`config.mk`:
```
export PLATFORM = asap7
export DESIGN_NAME = mux_scan_sequencer
export DESIGN_NICKNAME = d
export VERILOG_FILES = /design/src/rtl/mux_scan_sequencer_pkg.sv /design/src/rtl/mux_scan_sequencer_rr_next_channel.sv /design/src/rtl/mux_scan_sequencer.sv
export SDC_FILE = /design/constraint.sdc
export NUM_CORES = 1
export LEC_CHECK = 0
export ABC_CLOCK_PERIOD_IN_PS = 280
export BUFFER_PORTS_ARGS = -buffer_cell BUFx2_ASAP7_75t_R
export CAP_MARGIN = 10
export CORE_MARGIN = 0.75
export CORE_UTILIZATION = 50
export CORNER = BC
export CTS_BUF_LIST = BUFx8_ASAP7_75t_R
export DETAILED_ROUTE_END_ITERATION = 7
export GPL_TIMING_DRIVEN = 0
export PLACE_DENSITY = 0.75
export SKIP_CTS_REPAIR_TIMING = 1
export SYNTH_ARGS = -nofsm -noshare
export SYNTH_HDL_FRONTEND = slang
export SYNTH_SLANG_ARGS = --single-unit
```
`constraint.sdc`:
```
# times in ps, capacitances in fF
create_clock -name clk -period 280 [get_ports clk]
set_clock_uncertainty 5 [all_clocks]
set_input_delay 14 -clock clk [delete_from_list [all_inputs] [get_ports clk]]
set_output_delay 14 -clock clk [all_outputs]
set_load 3 [all_outputs]
```
`src/rtl/mux_scan_sequencer_pkg.sv`:
```
// Shared definitions for the mux scan sequencer: sequencer states and
// channel geometry of the 4-to-1 mux it drives.
package mux_scan_sequencer_pkg;

  // Number of mux inputs and the width of the select bus that addresses them.
  localparam int NUM_CH = 4;
  localparam int SEL_W  = 2;

  // Width of the dwell counter and of the transfer counter.
  localparam int CNT_W  = 8;

  // IDLE:   not scanning, waiting for start.
  // SETTLE: select driven, waiting out the settle window before capture.
  // HOLD:   sample captured and offered downstream, waiting for the handshake.
  typedef enum logic [1:0] {
    ST_IDLE   = 2'd0,
    ST_SETTLE = 2'd1,
    ST_HOLD   = 2'd2
  } state_t;

endpackage

```
`src/rtl/mux_scan_sequencer_rr_next_channel.sv`:
```
// Round-robin channel picker: returns the first enabled channel strictly
// after cur, wrapping past the top channel. With cur = NUM_CH-1 this yields
// the lowest enabled channel. If only cur is enabled, cur is returned.
module rr_next_channel
  import mux_scan_sequencer_pkg::*;
(
  input  logic [SEL_W-1:0]  cur,
  input  logic [NUM_CH-1:0] mask,
  output logic [SEL_W-1:0]  nxt,
  output logic              any
);

  // Scan candidates from furthest to nearest so the nearest enabled one wins.
  // Offset NUM_CH wraps back onto cur itself, covering the single-channel case.
  always_comb begin
    nxt = cur;
    any = |mask;
    for (int i = NUM_CH; i >= 1; i--) begin
      if (mask[SEL_W'(int'(cur) + i)]) begin
        nxt = SEL_W'(int'(cur) + i);
      end
    end
  end

endmodule

```
`src/rtl/mux_scan_sequencer.sv`:
```
// Mux scan sequencer: walks the enabled channels of a 4-to-1 mux in
// round-robin order, waits a settle window on each select, captures the mux
// output and hands it downstream over valid/ready, tagged with its channel.
module mux_scan_sequencer
  import mux_scan_sequencer_pkg::*;
#(
  parameter int WIDTH = 5,
  parameter int DWELL = 4   // settle cycles before capture, 1..255
) (
  input  logic              clk,
  input  logic              rst_n,
  input  logic              start,
  input  logic              stop,
  input  logic [NUM_CH-1:0] ch_mask,
  output logic [SEL_W-1:0]  select,
  input  logic [WIDTH-1:0]  mux_out,
  output logic [WIDTH-1:0]  out_data,
  output logic [SEL_W-1:0]  out_ch,
  output logic              out_valid,
  input  logic              out_ready,
  output logic              busy,
  output logic [CNT_W-1:0]  scan_cnt
);

  // Dwell counter value on the capture cycle.
  localparam logic [CNT_W-1:0] DWELL_LAST = CNT_W'(DWELL - 1);

  state_t             state_q,     state_d;
  logic [SEL_W-1:0]   select_q,    select_d;
  logic [WIDTH-1:0]   out_data_q,  out_data_d;
  logic [SEL_W-1:0]   out_ch_q,    out_ch_d;
  logic               out_valid_q, out_valid_d;
  logic               busy_q,      busy_d;
  logic [CNT_W-1:0]   scan_cnt_q,  scan_cnt_d;
  logic [CNT_W-1:0]   dwell_cnt_q, dwell_cnt_d;
  logic               stop_pend_q, stop_pend_d;

  logic [SEL_W-1:0]   first_ch;
  logic               first_any;
  logic [SEL_W-1:0]   next_ch;
  logic               next_any;
  logic               handshake;

  // Lowest enabled channel, used when a scan starts.
  rr_next_channel u_rr_first (
    .cur  (SEL_W'(NUM_CH - 1)),
    .mask (ch_mask),
    .nxt  (first_ch),
    .any  (first_any)
  );

  // Channel following the current select, used on each advance.
  rr_next_channel u_rr_next (
    .cur  (select_q),
    .mask (ch_mask),
    .nxt  (next_ch),
    .any  (next_any)
  );

  assign handshake = out_valid_q & out_ready;

  // Next-state and datapath decisions; every register holds unless told otherwise.
  always_comb begin
    state_d     = state_q;
    select_d    = select_q;
    out_data_d  = out_data_q;
    out_ch_d    = out_ch_q;
    out_valid_d = out_valid_q;
    scan_cnt_d  = scan_cnt_q;
    dwell_cnt_d = dwell_cnt_q;
    stop_pend_d = stop_pend_q;

    case (state_q)
      ST_IDLE: begin
        // start with no enabled channel is ignored, and so is a lone stop.
        if (start && first_any) begin
          state_d     = ST_SETTLE;
          select_d    = first_ch;
          dwell_cnt_d = '0;
          stop_pend_d = stop;
        end
      end

      ST_SETTLE: begin
        if (stop) begin
          stop_pend_d = 1'b1;
        end
        dwell_cnt_d = dwell_cnt_q + 1'b1;
        if (dwell_cnt_q == DWELL_LAST) begin
          out_data_d  = mux_out;
          out_ch_d    = select_q;
          out_valid_d = 1'b1;
          state_d     = ST_HOLD;
        end
      end

      ST_HOLD: begin
        if (stop) begin
          stop_pend_d = 1'b1;
        end
        if (handshake) begin
          out_valid_d = 1'b0;
          scan_cnt_d  = scan_cnt_q + 1'b1;
          // A stop arriving on the handshake cycle itself also ends the scan.
          if (stop_pend_q || stop || !next_any) begin
            state_d     = ST_IDLE;
            stop_pend_d = 1'b0;
          end else begin
            state_d     = ST_SETTLE;
            select_d    = next_ch;
            dwell_cnt_d = '0;
          end
        end
      end

      default: begin
        state_d     = ST_IDLE;
        out_valid_d = 1'b0;
        stop_pend_d = 1'b0;
      end
    endcase

    busy_d = (state_d != ST_IDLE);
  end

  // State and output registers; reset drops everything, including a sample on offer.
  always_ff @(posedge clk or negedge rst_n) begin
    if (!rst_n) begin
      state_q     <= ST_IDLE;
      select_q    <= '0;
      out_data_q  <= '0;
      out_ch_q    <= '0;
      out_valid_q <= 1'b0;
      busy_q      <= 1'b0;
      scan_cnt_q  <= '0;
      dwell_cnt_q <= '0;
      stop_pend_q <= 1'b0;
    end else begin
      state_q     <= state_d;
      select_q    <= select_d;
      out_data_q  <= out_data_d;
      out_ch_q    <= out_ch_d;
      out_valid_q <= out_valid_d;
      busy_q      <= busy_d;
      scan_cnt_q  <= scan_cnt_d;
      dwell_cnt_q <= dwell_cnt_d;
      stop_pend_q <= stop_pend_d;
    end
  end

  assign select    = select_q;
  assign out_data  = out_data_q;
  assign out_ch    = out_ch_q;
  assign out_valid = out_valid_q;
  assign busy      = busy_q;
  assign scan_cnt  = scan_cnt_q;

endmodule

```
* Yosys cells after proc, flatten, opt, wreduce, memory -nomap -nowiden *
Index checks and enable logic that the tools add are counted.

word-level totals
  register bits after elaboration = 30
  output and inout port bits = 19
  word-level logic and storage cells = 82
  input bits = 14

operators by class
  add/sub/neg operators = 6
  bitwise gates (word level) = 2
  reduce and logical (&&, ||, !) cells = 14
  mux-type cells = 39
  $lt $le $gt $ge = 4
  equal/unequal tests = 8

operators by type and width
  operator               count
  $mux W2                12
  $mux W8                3
  $pmux W8 S3            1
  $add A8 B1 Y8 const B  2
  $lt A2 B4 Y1 const B   4
  $mux W1                15
  $bmux W1 S2            4
  $eq A8 B2 Y1 const B   1
  $ne A2 B2 Y1 const B   4
  $pmux W1 S3            2
  $pmux W2 S3            1
  $ne A5 B1 Y1 const B   1
  $reduce_and A5 Y1      1
  $add A2 B1 Y2 const B  2
  $add A2 B2 Y2 const B  2
  $pmux W2 S2            1
  $reduce_and A2 Y1      2
  $reduce_and A4 Y1      1
  $reduce_bool A2 Y1     2
  $reduce_or A4 Y1       1
  $reduce_and A3 Y1      1
  $reduce_bool A3 Y1     1
  $eq A2 B1 Y1 const B   1
  $eq A2 B2 Y1 const B   1
  other kinds (6)        7

* Longest topological paths before layout *
Gate-level depths: netlist (run 1).

  word-level depth = 11
  gate-level depth with buffers = 7
  depth with buffers taken out = 6

* Hierarchy *
A second synthesis (run 1) with hierarchy kept.

unflattened totals
  cells, all modules = 178
  area total of the unflattened synthesis = 25.019 um2

modules (own cells, without submodules)
  module              sequential area each (um2)  cells each  instances  area each (um2)
  mux_scan_sequencer  11.372                      148         1          22.220
  rr_next_channel     0.000                       15          2          1.400

* Worst setup path before layout (run 1) *
OpenSTA, ideal clock, no wires.

  path type = reg2reg
  start point = reg state_q[0]
  end point = reg scan_cnt_q[7], in the netlist scan_cnt[7]
  library setup time = 15.4 ps
  clock period less this slack = 212.7 ps
  slack = 67.3 ps
  data required time = 259.6 ps
  data arrival time = 192.4 ps
  stages on the path, launching flop included = 7
  buffers on the path = 0
  cells stage by stage = DFFASRHQNx1 -> INVx2 -> OR4x1 -> OR4x1 -> OR4x1 -> OR2x2 -> XNOR2x1

on the way
  longest elaborated chain between the ends = 2

RTL lines
  what                                line                       RTL
  start, declared                     mux_scan_sequencer.sv:28   state_t state_q, state_d;
  start signal, assigned              mux_scan_sequencer.sv:139  state_q <= state_d;
  $eq A2 B2 Y1                        mux_scan_sequencer.sv:73   case (state_q)
  $reduce_and A2 Y1 (no source line)  --
  end signal, assigned                mux_scan_sequencer.sv:145  scan_cnt_q <= scan_cnt_d;
  end, declared                       mux_scan_sequencer.sv:34   logic [CNT_W-1:0] scan_cnt_q, scan_cnt_d;

No other way between the ends.
A chain may end at the register's enable or synchronous reset.

* Final worst setup path (run 1) *
Ends and elaborated chain as after synthesis.

==> qor.yml, run 1 <==
layout:
  nFillCells: 279
  final_cell_mix: "46 x BUFx2, 32 x INVx1, 30 x DFFASRHQNx1, 30 x TIEHIx1, 21 x AO21x1"
  fin_nets: 274
  diodes: 0
  drive_gt1_frac: 0.3615
  final_cells: 310
  layout.cells.most_common: "BUFx2"
  area_growth_pct: 28.16
timing:
  holdWs_ps: -0.2122
  rsz0062_at_grt: "false"
  period_needed_ps: 228.4
  tns_ps: 0
  fmax_mhz: 4379
  tightest_slew_ps: 97.49
  final.period_utilization: 0.8157
  max-slew-margin-rel: 0.6953
  slew_viol_final: 0
  setup_viol: 0
  finalHoldViolCount: 3
floorplan:
  die_w_um: 8.542
  die_area_um2: 72.97
  io_pins: 33
  core_region_area_um2: 47.39
  die_h_um: 8.542
  rows: 25
  initial_core_util: 0.5234
placed_design:
  portBuffers: 31
  place_hpwl_um: 324.2
  dp.cells: 291
  gp_congestion: 0.5670
synth:
  synth_simple_gate_area_share: 0.1958
  seq_area_frac_synth: 0.4586
  yosysTopAreaCell: "DFFASRHQNx1"
  synthAdderAreaFrac: 0
  synth_top_cell_area_share: 0.4586
  ys_ff_latch: 30
  syn_area_um2: 24.80
  synth_compound_area_frac: 0.2146
  synth_cells: 181
  avgSynthCellArea_um2: 0.1370
  synth_comb_area_leader: "compound AO/OA/AOI/OAI gates"
  synth_area_leaders: "DFFASRHQNx1 46%, AO21x1 7.4%, OA21x2 6.2%, INVx1 5.6%, OR4x1 4.1%"
  ys_warn_count: 1
  synth-xor-area-share: 0.05232
  ys_types: 30
routing:
  drt_first_iter_violations: 20
  vias: 1869
  drt.antenna.violating_nets: 0
  routed_wl_um: 454
  wl_per_cell_um: 1.465
  viasPerCell: 6.029
  drc: 0
  first_pass_iters: 2
outcome:
  outcome: "complete, but fails checks"
  violations: "hold timing"
flow_run:
  max-cap-violations: 0
clock_tree:
  root_buffer: "BUFx8"
  clk_path_buf_depth: 2
  tritoncts: "built"
  cts_made_buffers: 5
  clk_pin_slew_ps: 11
  cts.sinks: 30
  clk-insertion-delay-late_ps: 35
  htreeDepth: 2
critical_path:
  start_kind: "flop"
  cp_common_cell: "OR4x1"
  cpMaxStageDelayCell: "DFFASRHQNx1"
  reg2reg_depth: 6
  arrival_ps: 245
  worstPathRequired_ps: 297
  cp.buffers_inverters: 1
  rr_endpoint: "scan_cnt[7]"
  path_class: "reg -> reg"
  rrSetupSlack_ps: 52
  r2r_start: "state_q[0]"
  crit_family: "simple AND/OR/NAND/NOR gates"
  end_kind: "flop"
  crit_path_max_fanout: 6
  cp_cell_sequence: "INVx2 > OR4x1 > OR4x1 > OR4x1 > OR2x2 > XNOR2x1"
  slowest_delay_ps: 57
global_route:
  track_usage: 0.08205
  overflow: 0
  grt_pass1_wl_um: 719
  grt_max_degree: 31
  grt_pass1_vias: 1706
power:
  p_per_area_nw_per_um2: 27610
  max-vdd-ir-drop_mv: 4.464
  leakagePower_nw: 15.58
min_path:
  hold_class: "in -> async"
==> worst max-delay path by stage <==
| stage | from | cells past startpoint | slack [ps] | end |
|---|---|---|---|---|
| floorplan | state_q[0] | 6 | 67 | scan_cnt[7] |
| global placement | state_q[0] | 6 | 56 | scan_cnt[7] |
| detailed placement | state_q[0] | 6 | 56 | scan_cnt[7] |
| CTS | state_q[0] | 6 | 54 | scan_cnt[7] |
| global route | state_q[0] | 6 | 48 | scan_cnt[7] |
| finish | state_q[0] | 6 | 52 | scan_cnt[7] |
==> report_power, final <==
group          internal [W]  switching, W
combinational      0.000215      0.000234
clock             0.0000983     0.0000578
sequential         0.000229     0.0000435
total              0.000543      0.000335
==> sequential cells by signal, summed over array words and instances, names as in the netlist, 2 cells and up <==
| register | cells |
|---|---|
| state_q | 2 |
| scan_cnt | 8 |
| out_ch | 2 |
| out_data | 5 |
| select | 2 |
| dwell_cnt_q | 8 |
==> per-layer routing <==
metal	routed length [µm]	share of wire	GRT usage	vias to the layer above
M1	-	-	-	738
M2	178	0.39	0.1810	1019
M3	222	0.49	0.1545	92
M4	36	0.079	0.02664	20
M5	16	0.035	0.04226	0
M6	0	0	0	0
M7	0	0	0	-
==> worst reg2reg max path: stages (launching register included) <==
cell	delay, ps
DFFASRHQNx1	57
INVx2	17
OR4x1	34
OR4x1	38
OR4x1	34
OR2x2	21
XNOR2x1	9
==> area by class of cell <==
cell class | count | area (µm²) | share of cell area
Clock buffer | 6 | 1.050 | 0.03303
Inverter | 34 | 1.516 | 0.04771
Tap cell | 50 | 1.458 | 0.04587
Timing Repair Buffer | 43 | 3.135 | 0.09862
Multi-Input combinational cell | 111 | 11.47 | 0.3610
Buffer | 5 | 0.3937 | 0.01239
Tie cell | 30 | 1.312 | 0.04128
Sequential cell | 30 | 11.37 | 0.3578
Clock inverter | 1 | 0.07290 | 0.002294
==> synthesized netlist by cell type <==
library cell   n
OA211x2        3
AO21x2         1
OR4x1         10
AOI211x1       1
TIEHIx1        1
DFFASRHQNx1   30
AO33x2         1
AND3x1         6
XOR2x2         1
AND5x1         1
BUFx2          3
AND2x2         4
NAND2x1        7
INVx2          2
AO21x1        21
XNOR2x1        1
OA21x2        15
XNOR2x2        6
BUFx3          2
INVx1         32
AO32x1         1
OA31x2         1
OAI21x1        4
AOI21x1        2
OR3x1         10
NOR2x1         4
AOI22x1        1
NAND3x1        1
OR2x2          5
AND4x1         4
==> per-stage QoR <==
step	cell area (µm²)	total power [W]	hold WS (ps)	util	setup WS, ps
2_1_floorplan	26.07	0.0006348	-7.904	-	67.25
3_3_place_gp	29.79	0.0007166	25.74	0.6286	55.85
3_5_place_dp	29.79	0.0007207	25.53	0.6286	56.16
4_1_cts	30.91	0.0008768	-12.34	0.6523	53.56
5_1_grt	31.78	0.0009097	2.318	0.6708	47.92
6_report	31.78	0.0008776	-0.2122	0.6708	51.61
==> cell families after synthesis <==
group,count (synthesis)
buffers and inverters,39
AOI/OAI and AO/OA,51
xor gates and xnor gates,8
DFF,30
and+or+nand+nor,52
other,1
Power figures use the tool's default switching activity.
==> run 2: changes to the inputs <==
ABC_AREA = 1   (was not set)
ABC_CLOCK_PERIOD_IN_PS = 240   (was 280)
PLACE_DENSITY = 0.74   (was 0.75)
clock period = 240 ps   (was 280 ps; I/O delays follow)
==> qor.yml, run 2 <==
timing:
  finalHoldViolCount: 8  # +5
  rsz0062_at_grt: "false"
  fmax_mhz: 4686  # +7.0%
  tightest_slew_ps: 95.96  # -1.526 ps
  holdWs_ps: -2.077  # -1.865 ps
  setup_viol: 0  # unchanged
  max-slew-margin-rel: 0.7001  # +0.004770
  final.period_utilization: 0.8892  # +0.07349
  period_needed_ps: 213.4  # -14.99 ps
  slew_viol_final: 0  # unchanged
  tns_ps: 0  # unchanged
placed_design:
  gp_congestion: 0.5752  # +1.4%
  dpl-instance-area_um2: 35.21  # +18%
  place_hpwl_um: 370.7  # +14%
  portBuffers: 32  # +3.2%
power:
  p_per_area_nw_per_um2: 33270  # +20%
  leakagePower_nw: 19.40  # +25%
  max-vdd-ir-drop_mv: 6.476  # +45%
clock_tree:
  clk_path_buf_depth: 2  # unchanged
  htreeDepth: 2  # unchanged
  clk_pin_slew_ps: 11  # about the same
  root_buffer: "BUFx8"
  cts.sinks: 30  # unchanged
  clk-insertion-delay-late_ps: 35  # about the same
  cts_made_buffers: 5  # unchanged
  tritoncts: "built"
synth:
  yosysMostFrequentCell: "NOR2x1"
  seq_area_frac_synth: 0.3794  # -0.07918
  synth_top_cell_area_share: 0.3794  # -0.07918
  synthTopCellsByCount: "36 x NOR2x1, 34 x INVx1, 31 x NAND2x1"
  synth_area_leaders: "DFFASRHQNx1 38%, NOR2x1 11%, NAND2x1 9.0%, AO21x1 6.1%, XOR2x2 5.4%"
  ys_types: 32  # +6.7%
  ys_dominant_reg_cell: "DFFASRHQNx1"
  synthArstFlopShare: 1.000  # unchanged
  avgSynthCellArea_um2: 0.1298  # -5.3%
  ys_ff_latch: 30  # unchanged
  syn_area_um2: 29.98  # +21%
  yosysTopAreaCell: "DFFASRHQNx1"
  synth_cells: 231  # +28%
  ys_warn_count: 1  # unchanged
critical_path:
  rr_endpoint: "out_ch[0]"
  path_class: "reg -> reg"
  r2r_start: "state_q[1]"
  crit_path_max_fanout: 10  # +4
  worstPathRequired_ps: 257  # -40 ps
  reg2reg_depth: 7  # +1
  start_kind: "flop"
  rrSetupSlack_ps: 27  # -25 ps
  end_kind: "flop"
  arrival_ps: 231  # -15 ps
routing:
  wl_per_cell_um: 1.291  # -12%
  routed_wl_um: 475  # +4.6%
  drt_first_iter_violations: 13  # -35%
  drt.antenna.violating_nets: 0  # unchanged
  drc: 0  # unchanged
  vias: 2018  # +8.0%
  viasPerCell: 5.484  # -9.0%
  first_pass_iters: 3  # +1
floorplan:
  rows: 28  # +12%
  die_area_um2: 85.41  # +17%
  core_region_area_um2: 58.38  # +23%
  initial_core_util: 0.5135  # -0.009912
  die_w_um: 9.242  # +8.2%
  io_pins: 33  # unchanged
  die_h_um: 9.242  # +8.2%
flow_run:
  max-cap-violations: 0  # unchanged
layout:
  regArea_um2: 11.37  # unchanged
  nFillCells: 335  # +20%
  final_cell_mix: "44 x BUFx2, 36 x NOR2x1, 34 x INVx1, 31 x NAND2x1"
  multi_input_area_um2: 15.78  # +37%
  area_growth_pct: 23.93
  final_cell_area_um2: 37.15  # +17%
  fin_nets: 325  # +19%
  diodes: 0  # unchanged
  drive_gt1_frac: 0.3109  # -0.05064
  layout.cells.most_common: "BUFx2"
min_path:
  hold_class: "in -> async"
outcome:
  outcome: "complete, but fails checks"
  violations: "hold timing"
global_route:
  grt_pass1_wl_um: 813  # +13%
  overflow: 0  # unchanged
  track_usage: 0.07277  # -0.009275
  grt_pass1_vias: 1934  # +13%
  grt_max_degree: 31  # unchanged
## run 2: final cells by class
cell class / instances / area share
multi-input cells: 151 / 0.4246
clock inverters: 3 / 0.005102
well taps: 56 / 0.04396
clock buffers: 5 / 0.02355
plain buffers: 5 / 0.01727
tie cells: 30 / 0.03532
inverters: 44 / 0.05769
flip-flops and latches: 30 / 0.3061
repair buffers: 44 / 0.08634
## run 2: kinds of logic after synthesis
group / count (synthesis) / share of synthesized area
other: 1 / 0.001459
AOI/OAI and AO/OA: 48 / 0.1673
buffers and inverters: 49 / 0.09290
xor gates and xnor gates: 12 / 0.06420
DFF: 30 / 0.3794
and+or+nand+nor: 91 / 0.2947
## run 2: where the power goes
part / switching (W) / internal (W)
sequential: 0.0000639 / 0.000268
combinational: 0.000423 / 0.000310
clock: 0.0000721 / 0.0000988
total: 0.000559 / 0.000677
## run 2: per-stage QoR
stage                     hold WS [ps]  worst slack (ps)  utilization  cells  total power (W)
after global routing           -0.5277             17.50       0.6364    368         0.001289
after CTS                       -15.59             26.82       0.6214    356         0.001239
after detailed placement         22.25             27.96       0.6031    348         0.001067
after global placement           21.96             28.62       0.6031    348         0.001060
final                           -2.077             26.60       0.6364    368         0.001236
after floorplan                 -9.904             37.52            -    260        0.0009670
## run 2: critical path, stage by stage (launching register included)
cell and delay, ps:
DFFASRHQNx1 52, INVx2 15, NOR2x1 20, INVx2 22, NOR2x1 33, BUFx3 30
NOR2x1 9, AO21x1 12
## run 2: metal layers
metal / vias to the layer above / GRT usage / wire, µm
M3: 76 / 0.1453 / 236
M7: - / 0 / 0
M6: 0 / 0 / 0
M5: 0 / 0.02871 / 20
M2: 1079 / 0.1612 / 182
M1: 841 / - / -
M4: 22 / 0.01985 / 35
## run 2: worst max-delay path by stage
stage	slack [ps]	end	cells after the start	start
after detailed placement	28	out_ch[0]	7	state_q[1]
after CTS	27	out_ch[0]	7	state_q[1]
final	27	out_ch[0]	7	state_q[1]
after global routing	18	out_ch[0]	7	state_q[1]
after global placement	29	scan_cnt[5]	9	state_q[1]
after floorplan	38	scan_cnt[5]	9	state_q[1]
==> run 3: changes to the inputs <==
ABC_AREA = not set   (was 1)
GPL_TIMING_DRIVEN = not set   (was 0)
PLACE_DENSITY = 0.75   (was 0.74)
==> qor.yml, run 3 (synthesis results as in run 1) <==
floorplan:
  die_w_um: 8.542  # -7.6%
  initial_core_util: 0.5234  # +0.009912
  core_region_area_um2: 47.39  # -19%
  rows: 25  # -11%
  io_pins: 33  # unchanged
  die_h_um: 8.542  # -7.6%
  die_area_um2: 72.97  # -15%
timing:
  final.period_utilization: 0.9098  # +0.02062
  rsz0062_at_grt: "false"
  slew_viol_final: 0  # unchanged
  finalHoldViolCount: 0  # -8
  tns_ps: 0  # unchanged
  fin_ws_ps: 21.65  # -4.949 ps
  setup_viol: 0  # unchanged
  period_needed_ps: 218.3  # +4.949 ps
  max-slew-margin-rel: 0.7516  # +0.05153
  tightest_slew_ps: 79.47  # -16.49 ps
  fmax_mhz: 4580  # -2.3%
min_path:
  hold_class: "in -> reg"
  holdCritStartpoint: "stop"
  hold_path_end: "stop_pend_q"
  hold_depth: 3
power:
  leakagePower_nw: 15.81  # -19%
  max-vdd-ir-drop_mv: 5.741  # -11%
  p_per_area_nw_per_um2: 32270  # -3.0%
  p_total_w: 0.001037  # -16%
routing:
  first_pass_iters: 3  # unchanged
  drt.antenna.violating_nets: 0  # unchanged
  vias: 1870  # -7.3%
  routed_wl_um: 452  # -4.8%
  drc: 0  # unchanged
  wl_per_cell_um: 1.439  # +12%
  drt_first_iter_violations: 17  # +4
  viasPerCell: 5.955  # +8.6%
critical_path:
  end_kind: "flop"
  reg2reg_depth: 6  # -1
  crit_family: "simple AND/OR/NAND/NOR gates"
  cp.buffers_inverters: 1  # -2
  rr_endpoint: "dwell_cnt_q[7]"
  path_class: "reg -> reg"
  start_kind: "flop"
  worstPathRequired_ps: 257  # about the same
  crit_path_max_fanout: 7  # -3
  cpMaxStageDelayCell: "DFFASRHQNx1"
  rrSetupSlack_ps: 22  # -5 ps
  slowest_delay_ps: 59  # +7 ps
  r2r_start: "state_q[1]"
  cp_cell_sequence: "INVx1 > AND4x1 > AOI22x1 > OR3x1 > XNOR2x2 > NOR2x1"
  arrival_ps: 235  # +5 ps
  crit_path_start: "state_q[1]"
placed_design:
  place_hpwl_um: 344.2  # -7.1%
  portBuffers: 32  # unchanged
  gp_congestion: 0.5295  # -7.9%
  dpl-instance-area_um2: 29.90  # -15%
  dp.cells: 292  # -16%
  place_ws_ps: 25.56  # -2.401 ps
clock_tree:
  htreeDepth: 2  # unchanged
  cts.sinks: 30  # unchanged
  cts_made_buffers: 5  # unchanged
  clk_path_buf_depth: 2  # unchanged
  root_buffer: "BUFx8"
  clk_pin_slew_ps: 11  # about the same
  tritoncts: "built"
  clk-insertion-delay-late_ps: 35  # about the same
flow_run:
  max-cap-violations: 0  # unchanged
layout:
  final_cell_mix: "46 x BUFx2, 32 x INVx1, 30 x DFFASRHQNx1, 30 x TIEHIx1, 21 x AO21x1"
  diodes: 0  # unchanged
  layout.cells.most_common: "BUFx2"
  area_growth_pct: 29.51
  final_cell_area_um2: 32.12  # -14%
  final_cells: 314  # -15%
  drive_gt1_frac: 0.3712  # +0.06031
  fin_nets: 277  # -15%
global_route:
  track_usage: 0.08531  # +0.01254
  grt_max_degree: 31  # unchanged
  grt_pass1_wl_um: 756  # -7.0%
  overflow: 0  # unchanged
  grt_pass1_vias: 1790  # -7.4%
outcome:
  outcome: "finished, final reports clean"
[run 3: cell count changes in the layout (fill, tap and decap cells not counted), moves of 6 or more]
cell / delta
INVx2: -6
OA21x2: +13
XOR2x2: -9
OR4x1: +9
OR3x1: +7
NOR2x1: -32
OAI21x1: -8
NAND2x1: -24
[run 3: where the power goes]
part	internal (W)	total [W]	switching (W)
logic	0.000256	0.000529	0.000272
registers	0.000267	0.000321	0.0000535
clock network	0.000116	0.000187	0.0000707
total	0.000640	0.00104	0.000396
[run 3: routing by layer]
metal	part of all wire	GRT usage	vias to the layer above	wire, µm
M6	0	0	0	0
M2	0.37	0.1836	994	167
M3	0.50	0.1724	110	225
M7	0	0	-	0
M5	0.031	0.03605	0	14
M1	-	-	745	-
M4	0.097	0.02487	21	44
[run 3: worst reg2reg max path, delay by kind of cell (launching register included)]
kind	cells	stage delay, ps
xor gates and xnor gates	1	19
and+or+nand+nor	3	72
DFF	1	59
AOI/OAI and AO/OA	1	22
buffers and inverters	1	27
[run 3: area by class of cell]
cell class              count  area (µm²)
flip-flops and latches     30       11.37
well taps                  50       1.458
repair buffers             51       3.791
clock buffers               6       1.050
multi-input cells         111       11.47
tie cells                  30       1.312
fillers                   272       15.27
clock inverters             2      0.1458
inverters                  34       1.516
[run 3: worst max path at each step]
stage,cells past startpoint,to,slack [ps]
floorplan,6,scan_cnt[7],27
detailed placement,6,dwell_cnt_q[7],26
global route,6,dwell_cnt_q[7],14
finish,6,dwell_cnt_q[7],22
global placement,6,dwell_cnt_q[7],30
CTS,6,dwell_cnt_q[7],23
[run 3: through the flow]
stage	util	hold WS (ps)
detailed placement	0.6311	23.60
CTS	0.6563	-14.02
global route	0.6778	4.217
finish	0.6778	5.142
floorplan	-	-9.904
global placement	0.6311	23.42
